===== config.mk =====
export PLATFORM = asap7
export DESIGN_NAME = shift_capture_hex
export DESIGN_NICKNAME = d
export VERILOG_FILES = /design/src/rtl/shift_capture_hex.sv
export SDC_FILE = /design/constraint.sdc
export NUM_CORES = 1
export LEC_CHECK = 0
export BUFFER_PORTS_ARGS = -buffer_cell BUFx2_ASAP7_75t_R
export CAP_MARGIN = 20
export CORE_ASPECT_RATIO = 1.2
export CORE_MARGIN = 1
export CORE_UTILIZATION = 65
export CORNER = BC
export CTS_BUF_LIST = BUFx4_ASAP7_75t_R BUFx8_ASAP7_75t_R
export DETAILED_ROUTE_END_ITERATION = 7
export GPL_TIMING_DRIVEN = 0
export PLACE_DENSITY = 0.87
export SYNTH_ARGS = -nofsm -noshare
export SYNTH_HDL_FRONTEND = slang
export SYNTH_SLANG_ARGS = --single-unit

===== constraint.sdc =====
# times in ps, capacitances in fF
create_clock -name io_in -period 540 [get_ports io_in]
set_input_delay 108 -clock io_in [delete_from_list [all_inputs] [get_ports io_in]]
set_output_delay 108 -clock io_in [all_outputs]
set_load 2 [all_outputs]

===== src/rtl/shift_capture_hex.sv =====
// Serial shift register with capture copy, shown one nibble at a time on a
// registered seven-segment output. Pin strobes are synchronized and edge-detected.
module shift_capture_hex #(
    parameter int DEPTH       = 8,
    parameter int SYNC_STAGES = 2
) (
    input  logic [7:0] io_in,
    output logic [7:0] io_out
);

    localparam int NIB   = DEPTH / 4;
    localparam int PTR_W = (NIB > 1) ? $clog2(NIB) : 1;
    localparam logic [PTR_W-1:0] PTR_LAST = PTR_W'(NIB - 1);

    logic clk;
    logic rst;
    assign clk = io_in[0];
    assign rst = io_in[1];

    logic [5:0]       sync_p [SYNC_STAGES];
    logic [5:0]       sync_last;
    logic [2:0]       hist_p0;
    logic             shf_pls, cap_pls, stp_pls;
    logic [DEPTH-1:0] sr, cap;
    logic [PTR_W-1:0] ptr;
    logic             cv;
    logic [DEPTH-1:0] src;
    logic [3:0]       nib, nib_d;
    logic [6:0]       seg_d, seg_p1;
    logic             cv_p1;

    function automatic logic [6:0] hex7(input logic [3:0] n);
        case (n)
            4'h0: hex7 = 7'h3F;
            4'h1: hex7 = 7'h06;
            4'h2: hex7 = 7'h5B;
            4'h3: hex7 = 7'h4F;
            4'h4: hex7 = 7'h66;
            4'h5: hex7 = 7'h6D;
            4'h6: hex7 = 7'h7D;
            4'h7: hex7 = 7'h07;
            4'h8: hex7 = 7'h7F;
            4'h9: hex7 = 7'h6F;
            4'hA: hex7 = 7'h77;
            4'hB: hex7 = 7'h7C;
            4'hC: hex7 = 7'h39;
            4'hD: hex7 = 7'h5E;
            4'hE: hex7 = 7'h79;
            default: hex7 = 7'h71;
        endcase
    endfunction

    // Stage: synchronizer chain, data and strobes kept aligned
    always_ff @(posedge clk or posedge rst) begin
        if (rst) begin
            for (int i = 0; i < SYNC_STAGES; i++) sync_p[i] <= '0;
            hist_p0 <= '0;
        end else begin
            sync_p[0] <= io_in[7:2];
            for (int i = 1; i < SYNC_STAGES; i++) sync_p[i] <= sync_p[i-1];
            hist_p0 <= sync_last[3:1];
        end
    end

    assign sync_last = sync_p[SYNC_STAGES-1];
    assign shf_pls   = sync_last[1] & ~hist_p0[0];
    assign cap_pls   = sync_last[2] & ~hist_p0[1];
    assign stp_pls   = sync_last[3] & ~hist_p0[2];

    // Stage: shift register, capture copy and nibble pointer
    always_ff @(posedge clk or posedge rst) begin
        if (rst) begin
            sr  <= '0;
            cap <= '0;
            cv  <= 1'b0;
            ptr <= '0;
        end else begin
            if (shf_pls) sr <= {sr[DEPTH-2:0], sync_last[0]};
            if (cap_pls) begin
                cap <= sr;
                cv  <= 1'b1;
            end
            if (stp_pls) ptr <= (ptr == PTR_LAST) ? '0 : ptr + PTR_W'(1);
        end
    end

    always_comb begin
        src = sync_last[4] ? cap : sr;
        nib = '0;
        for (int k = 0; k < NIB; k++)
            if (ptr == PTR_W'(k)) nib = src[4*k +: 4];
        nib_d = sync_last[5] ? {nib[0], nib[1], nib[2], nib[3]} : nib;
        seg_d = (sync_last[4] && !cv) ? 7'h40 : hex7(nib_d);
    end

    // Stage: registered display; reset shows hex 0
    always_ff @(posedge clk or posedge rst) begin
        if (rst) begin
            seg_p1 <= 7'h3F;
            cv_p1  <= 1'b0;
        end else begin
            seg_p1 <= seg_d;
            cv_p1  <= cv;
        end
    end

    assign io_out = {cv_p1, seg_p1};

endmodule


==> flow_summary.json, run 1 <==
{
  "path_clk_slew_ps": 21,
  "syn_inst": 210,
  "tritoncts": "done",
  "fp.dieW_um": 8.32,
  "dr.first_iter.drc_count": 42,
  "rows": 27,
  "final_nets": 318,
  "io_pins": 16,
  "synth_area_leaders": "DFFASRHQNx1 50%, OA211x2 5.2%, AOI21x1 4.9%",
  "maxCapViolCount": 0,
  "cp_slowest_cell": "BUFx4",
  "status": "finished with violations",
  "synth_area_um2": 31.2,
  "place_hpwl_um": 350,
  "ys_warn_count": 1,
  "grt_pass1_vias": 2444,
  "worst_slew_pin_slew_ps": 75.4,
  "critical_path_required_ps": 589,
  "hold_path_class": "clock port to flop",
  "startpoint_type": "clock port",
  "coreArea_um2": 45.7,
  "setup_ws_ps": 263,
  "first_pass_iters": 4,
  "drv_slew": 0,
  "io_buffers": 8,
  "route.detailed.drc": 0,
  "drive_gt1_share_pct": 27.1,
  "setup_viol": 0,
  "clk_latency_ps": 44,
  "async_reset_ff_share_pct": 100,
  "grt_pass1_wl_um": 947,
  "crit_family": "buffers and inverters",
  "syn_avg_cell_area_um2": 0.149,
  "violations": "negative hold slack",
  "crit_type": "clock port to asynchronous set/reset pin",
  "grt.total_usage_pct": 9.98,
  "post_dp_cell_area_um2": 35.1,
  "tns_ps": 0,
  "max_stage_delay_ps": 26,
  "diodes": 0,
  "post-cts-setup-buffer-count": 0,
  "avgRoutedWirePerCell_um": 1.54,
  "mostFrequentLayoutCells": "71 x INVx1, 41 x DFFASRHQNx1, 41 x TIEHIx1, 16 x BUFx2, 16 x NAND2x1",
  "grt_max_degree": 15,
  "dominantRegCellSynth": "DFFASRHQNx1",
  "vias_per_cell": 6.30,
  "hold_slack_ps": -43.5,
  "cp-end-kind": "asynchronous set/reset pin",
  "synth_seq_cells": 41,
  "r2r_slack_ps": 309,
  "timing.final.hold_violations": 6,
  "cpMostUsedCell": "BUFx4",
  "antenna_left": 0,
  "routabilityCongestion": 0.509,
  "initial_utilization_pct": 68.3,
  "num_vias": 2318,
  "dieArea_um2": 79.8,
  "final_cell_area_um2": 38.7,
  "synth_top_area_share_pct": 49.8,
  "yosysTopAreaCell": "DFFASRHQNx1",
  "post_cts_resized": 0,
  "area_growth_syn_to_layout_pct": 23.9,
  "path_cells": "BUFx4 -> BUFx4 -> INVx1",
  "yosysSeqAreaShare_pct": 49.8,
  "die_y_um": 9.59,
  "place_ws_ps": 154,
  "grt_setup_unrepaired": "no",
  "cp.arrival_ps": 326,
  "critPathBufInv": 3,
  "totalWireLength_um": 566,
  "postCtsHoldBufs": 0,
  "critical_path.max_fanout": 10,
  "fin_skew_ps": 3.43,
  "final_common_cell": "INVx1",
  "synth.distinct_cells": 30,
  "grt_overflow_total": 0,
  "maxSlewHeadroom_pct": 76.4
}
[logic make-up after synthesis]
logic type	count (synthesis)	synth area share [%]
fa+ha+maj	2	0.841
buf+inv	45	9.11
flops	41	49.8
xor+xnor	4	2.06
compound gates	52	19.1
other cells	1	0.140
simple gates	65	18.9
[through the flow]
stage | std cells | util [%]
after detailed placement | 312 | 76.9
after floorplan | 250 | -
after CTS | 368 | 84.6
final | 368 | 84.6
after global placement | 312 | 76.9
after global routing | 368 | 84.6
[path summary, 6_finish.rpt]
path	depth (start not counted)	startpoint	to
setup / recovery	3	io_in[1]	seg_p1[3]
hold / removal	0	io_in[2]	sync_p[6]
setup reg to reg	8	sync_last[4]	seg_p1[1]
hold reg to reg	1	sync_p[9]	sync_last[3]
max in group io_in	8	sync_last[4]	seg_p1[1]
min in group asynchronous	3	io_in[1]	seg_p1[1]
[area by class of cell]
| cell class | instances | area, um^2 |
|---|---|---|
| plain buffers | 14 | 1.49 |
| clock buffers | 10 | 1.02 |
| clock inverters | 47 | 2.57 |
| fillers | 201 | 7.01 |
| inverters | 30 | 1.31 |
| multi-input cells | 123 | 12.8 |
| flip-flops and latches | 41 | 15.5 |
| well taps | 54 | 1.57 |
| tie cells | 41 | 1.79 |
| repair buffers | 8 | 0.583 |
[per-layer routing]
metal  GRT usage (%)  vias up  routed length (um)
M3              20.5      167                 324
M2              14.8     1240                 161
M6                 0        0                   0
M1                 -      862                   -
M7                 0        -                   0
M5              8.50        0                  29
M4              5.97       49                  50
[state kept, by name, indices dropped and copies added, names as in the netlist]
name,flops
sync_last,6
cv_p1,1
cap,8
hist_p0,3
seg_p1,7
sync_p,6
ptr,1
sr,8
cv,1
[cells in the mapped netlist (2+ instances only)]
library cell and number:
OR4x2 2, OA21x2 7, AO32x1 2, BUFx6f 3, OA211x2 14, OR3x1 8, NOR2x1 4, AND2x2 8
MAJx2 2, NAND2x1 16, AO221x1 3, XNOR2x2 4, OR4x1 3, AND3x1 15, DFFASRHQNx1 41, AOI21x1 13
BUFx2 8, AO21x1 10, OR2x4 3, OR2x2 4, INVx1 31
Power of run 1 is not shown: default switching activity piles up to over one toggle a cycle in this logic, so the estimate is an artifact.
==> run 2, diff against run 1 <==
--- a/config.mk
+++ b/config.mk
@@ -9,12 +9,12 @@
 export CAP_MARGIN = 20
 export CORE_ASPECT_RATIO = 1.2
 export CORE_MARGIN = 1
-export CORE_UTILIZATION = 65
+export CORE_UTILIZATION = 62
 export CORNER = BC
 export CTS_BUF_LIST = BUFx4_ASAP7_75t_R BUFx8_ASAP7_75t_R
 export DETAILED_ROUTE_END_ITERATION = 7
 export GPL_TIMING_DRIVEN = 0
-export PLACE_DENSITY = 0.87
+export PLACE_DENSITY = 0.83
 export SYNTH_ARGS = -nofsm -noshare
 export SYNTH_HDL_FRONTEND = slang
 export SYNTH_SLANG_ARGS = --single-unit
==> constraint.sdc (replaced) <==
# times in ps, capacitances in fF
create_clock -name io_in -period 286 [get_ports io_in]
set_input_delay 57.2 -clock io_in [delete_from_list [all_inputs] [get_ports io_in]]
set_output_delay 57.2 -clock io_in [all_outputs]
set_load 2 [all_outputs]
==> run 2 against run 1 <==
- the run still ends with negative hold slack unresolved
- worst setup slack got worse by 210 ps
- global-route usage fell by 0.91 points
- non-clock buffer count did not move
- via count fell by 1.9%
- largest cell class unchanged
==> flow_summary.json, run 2 (same netlist as run 1, synthesis figures left out) <==
{
  "first_pass_iters": 4,
  "status": "finished with violations",
  "violations": "negative hold slack",
  "path_cells": "BUFx6f -> BUFx12f -> NAND2x1 -> OA211x2 -> OR4x2 -> OR3x1 -> OA211x2 -> OA211x2",
  "route.detailed.drc": 0,
  "hp-start": "io_in[5]",
  "num_vias": 2273,
  "maxSlewHeadroom_pct": 76.5,
  "cp.arrival_ps": 269,
  "cp_slowest_cell": "DFFASRHQNx1",
  "worstHoldEndpoint": "sync_p[9]",
  "place_hpwl_um": 358,
  "grt.total_usage_pct": 9.07,
  "vias_per_cell": 6.14,
  "grt_overflow_total": 0,
  "final_nets": 318,
  "grt_pass1_wl_um": 909,
  "die_y_um": 9.77,
  "rr_startpoint": "sync_last[4]",
  "clk_latency_ps": 43,
  "grt_setup_unrepaired": "no",
  "finalCritPeriodShare_pct": 80.7,
  "dp_cells": 314,
  "fp.dieW_um": 8.48,
  "tritoncts": "done",
  "maxCapViolCount": 0,
  "period_needed_ps": 231,
  "initial_utilization_pct": 64.2,
  "setup_viol": 0,
  "diodes": 0,
  "tns_ps": 0,
  "critical_path.max_fanout": 10,
  "dr.first_iter.drc_count": 49,
  "hold_slack_ps": -43.4,
  "reg.largest.list": "cap (8), sr (8), seg_p1 (7)",
  "drive_gt1_share_pct": 27.1,
  "drv_slew": 0,
  "area_growth_syn_to_layout_pct": 24.1,
  "stdcell_count": 370,
  "grt_max_degree": 15,
  "routabilityCongestion": 0.505,
  "fin_skew_ps": 3.33,
  "r2r-end": "seg_p1[0]",
  "reg2reg_depth": 8,
  "critical_path_required_ps": 324,
  "io_buffers": 8,
  "r2r_slack_ps": 55,
  "grt_pass1_vias": 2417,
  "dieArea_um2": 82.8,
  "worst_slew_pin_slew_ps": 75.3,
  "postCtsHoldBufs": 0,
  "io_pins": 16,
  "totalWireLength_um": 538,
  "cpMostUsedCell": "OA211x2",
  "whs_path_depth": 0,
  "crit_type": "flop to flop",
  "timing.final.hold_violations": 6,
  "hold_path_class": "clock port to flop",
  "post_cts_resized": 0,
  "fmax_mhz": 4330,
  "avgRoutedWirePerCell_um": 1.45,
  "max_stage_delay_ps": 44,
  "mostFrequentLayoutCells": "71 x INVx1, 41 x DFFASRHQNx1, 41 x TIEHIx1, 16 x BUFx2, 16 x NAND2x1",
  "final_common_cell": "INVx1",
  "path_clk_slew_ps": 21,
  "antenna_left": 0,
  "startpoint_type": "flop",
  "cp-end-kind": "flop",
  "post-cts-setup-buffer-count": 0,
  "coreArea_um2": 48.6,
  "rows": 28
}
## run 2: how the worst max path moves through the flow
stage,from,end,slack [ps],cells past startpoint
after floorplan,io_in[1],seg_p1[0],27,1
after global placement,io_in[1],seg_p1[0],27,1
after detailed placement,io_in[1],seg_p1[0],27,1
after CTS,sync_last[4],seg_p1[0],57,8
after global routing,sync_last[4],seg_p1[0],50,8
final,sync_last[4],seg_p1[0],55,8
## run 2: worst max-delay path: cells and delay by family, from the launching register on
family	cells	cell delay, ps
flops	1	44
simple gates	3	67
compound gates	3	79
buf+inv	2	33
## run 2: routing by layer
layer,GRT usage (%),up-vias,wire length [um]
M7,0,-,0
M6,0,0,0
M5,8.17,0,34
M4,6.27,49,50
M3,17.3,146,304
M2,13.6,1216,148
M1,-,862,-
## run 2: per-stage QoR
step                      setup WS, ps  cell area, um^2  util (%)
final                             55.2             38.7      79.7
after global routing              49.8             38.7      79.7
after CTS                         57.0             38.7      79.7
after detailed placement          27.1             35.2      72.4
after global placement            27.1             35.2      72.4
after floorplan                   27.1             33.0         -
## run 2: cell type report
class                   count  area (um^2)
flip-flops and latches     41         15.5
multi-input cells         123         12.8
fillers                   242         9.87
clock inverters            47         2.57
tie cells                  41         1.79
well taps                  56         1.63
plain buffers              14         1.49
inverters                  30         1.31
clock buffers              10         1.02
repair buffers              8        0.583
Power of run 2 is left out for the same reason.
==> run 3, diff against run 2 <==
==> constraint.sdc (replaced) <==
# times in ps, capacitances in fF
create_clock -name io_in -period 235 [get_ports io_in]
set_input_delay 47 -clock io_in [delete_from_list [all_inputs] [get_ports io_in]]
set_output_delay 47 -clock io_in [all_outputs]
set_load 2 [all_outputs]
==> run 3 against run 2 <==
- the run still ends with negative hold slack unresolved
- non-clock buffer count did not move
- first-iteration DRC count rose by 18%
- via count fell by 0.48%
- design area barely moved
- die area did not move
- final cell count did not move
- sequential cell count did not move
- worst setup slack got worse by 50 ps
- sequential share of layout area barely moved
- global-route usage did not move
- register-to-register slack got worse by 50 ps
- highest routed layer unchanged
==> flow_summary.json, run 3 (same netlist as run 1, synthesis figures left out) <==
{
  "clk_latency_ps": 43,
  "grt_max_degree": 15,
  "grt_setup_unrepaired": "yes",
  "mostFrequentLayoutCells": "71 x INVx1, 41 x DFFASRHQNx1, 41 x TIEHIx1, 16 x NAND2x1",
  "fin_skew_ps": 3.31,
  "first_pass_iters": 4,
  "multi_input_area_um2": 12.8,
  "worst_slew_pin_slew_ps": 75.3,
  "fmax_mhz": 4360,
  "coreArea_um2": 48.6,
  "drv_slew": 0,
  "period_needed_ps": 229,
  "num_vias": 2262,
  "place_hpwl_um": 358,
  "vias_per_cell": 6.11,
  "die_y_um": 9.77,
  "status": "finished with violations",
  "grt.total_usage_pct": 9.07,
  "grt_overflow_total": 0,
  "totalWireLength_um": 536,
  "final_core_util_pct": 79.7,
  "cp-end-kind": "flop",
  "final_nets": 318,
  "maxCapViolCount": 0,
  "tns_ps": 0,
  "maxSlewHeadroom_pct": 76.5,
  "timing.final.hold_violations": 6,
  "hold_path_class": "clock port to flop",
  "final_common_cell": "INVx1",
  "hold_slack_ps": -43.4,
  "grt_pass1_wl_um": 909,
  "antenna_left": 0,
  "violations": "negative hold slack",
  "post-cts-setup-buffer-count": 0,
  "route.detailed.drc": 0,
  "io_buffers": 8,
  "area_growth_syn_to_layout_pct": 24.1,
  "fp.dieW_um": 8.48,
  "startpoint_type": "flop",
  "path_clk_slew_ps": 21,
  "cp.arrival_ps": 268,
  "dieArea_um2": 82.8,
  "grt_pass1_vias": 2417,
  "seq_area_um2": 15.5,
  "routabilityCongestion": 0.505,
  "crit_type": "flop to flop",
  "final_cell_area_um2": 38.7,
  "rows": 28,
  "io_pins": 16,
  "diodes": 0,
  "finalCritPeriodShare_pct": 97.6,
  "dr.first_iter.drc_count": 58,
  "setup_viol": 0,
  "initial_utilization_pct": 64.2,
  "critical_path_required_ps": 273,
  "avgRoutedWirePerCell_um": 1.45,
  "fillCellCount": 242,
  "reg.largest.list": "cap (8), sr (8), seg_p1 (7)",
  "drive_gt1_share_pct": 27.1,
  "critical_path.max_fanout": 10,
  "post_dp_cell_area_um2": 35.2,
  "tritoncts": "done"
}
## run 3: changes by cell type in the layout (fill, tap and decap cells not counted)
cell / change
BUFx3: +1
BUFx2: -1
## run 3: timing repair
| item | in CTS | in global routing |
|---|---|---|
| resized for setup | 0 | 1 |
| setup endpoints to repair | 0 | 2 |
| hold buffers | 0 | 0 |
## run 3: path summary, 6_finish.rpt
kind,slack [ps],start,to,cells after the start
max,6,sync_last[4],seg_p1[0],8
min,-43,io_in[5],sync_p[9],0
max reg2reg,6,sync_last[4],seg_p1[0],8
min reg2reg,31,sync_p[11],sync_last[5],1
max in group asynchronous,110,io_in[1],seg_p1[0],3
min in group asynchronous,102,io_in[1],sync_p[11],3
## run 3: critical path, cell delays in order (launching register included)
cell         delay, ps
DFFASRHQNx1         44
BUFx6f              18
BUFx12f             15
NAND2x1              5
OA211x2             30
OR4x2               38
OR3x1               22
OA211x2             27
OA211x2             22
## run 3: layout make-up
class / count / share of cell area [%]
flip-flops and latches: 41 / 40.1
well taps: 56 / 4.22
plain buffers: 14 / 3.88
clock inverters: 47 / 6.63
repair buffers: 8 / 1.51
multi-input cells: 123 / 33.0
clock buffers: 10 / 2.64
inverters: 30 / 3.39
tie cells: 41 / 4.63
## run 3: layer usage
layer	vias up	GRT usage, %	wire length, um
M6	0	0	0
M5	0	8.17	34
M7	-	0	0
M2	1208	13.6	148
M4	49	6.27	50
M3	143	17.3	302
M1	862	-	-
## run 3: through the flow
stage          worst slack (ps)  std cells
6_report                   5.53        370
5_1_grt                 -0.0204        370
4_1_cts                    6.03        370
3_5_place_dp               1.65        314
3_3_place_gp               1.65        314
2_1_floorplan              1.65        250
Power of run 3 is left out for the same reason.
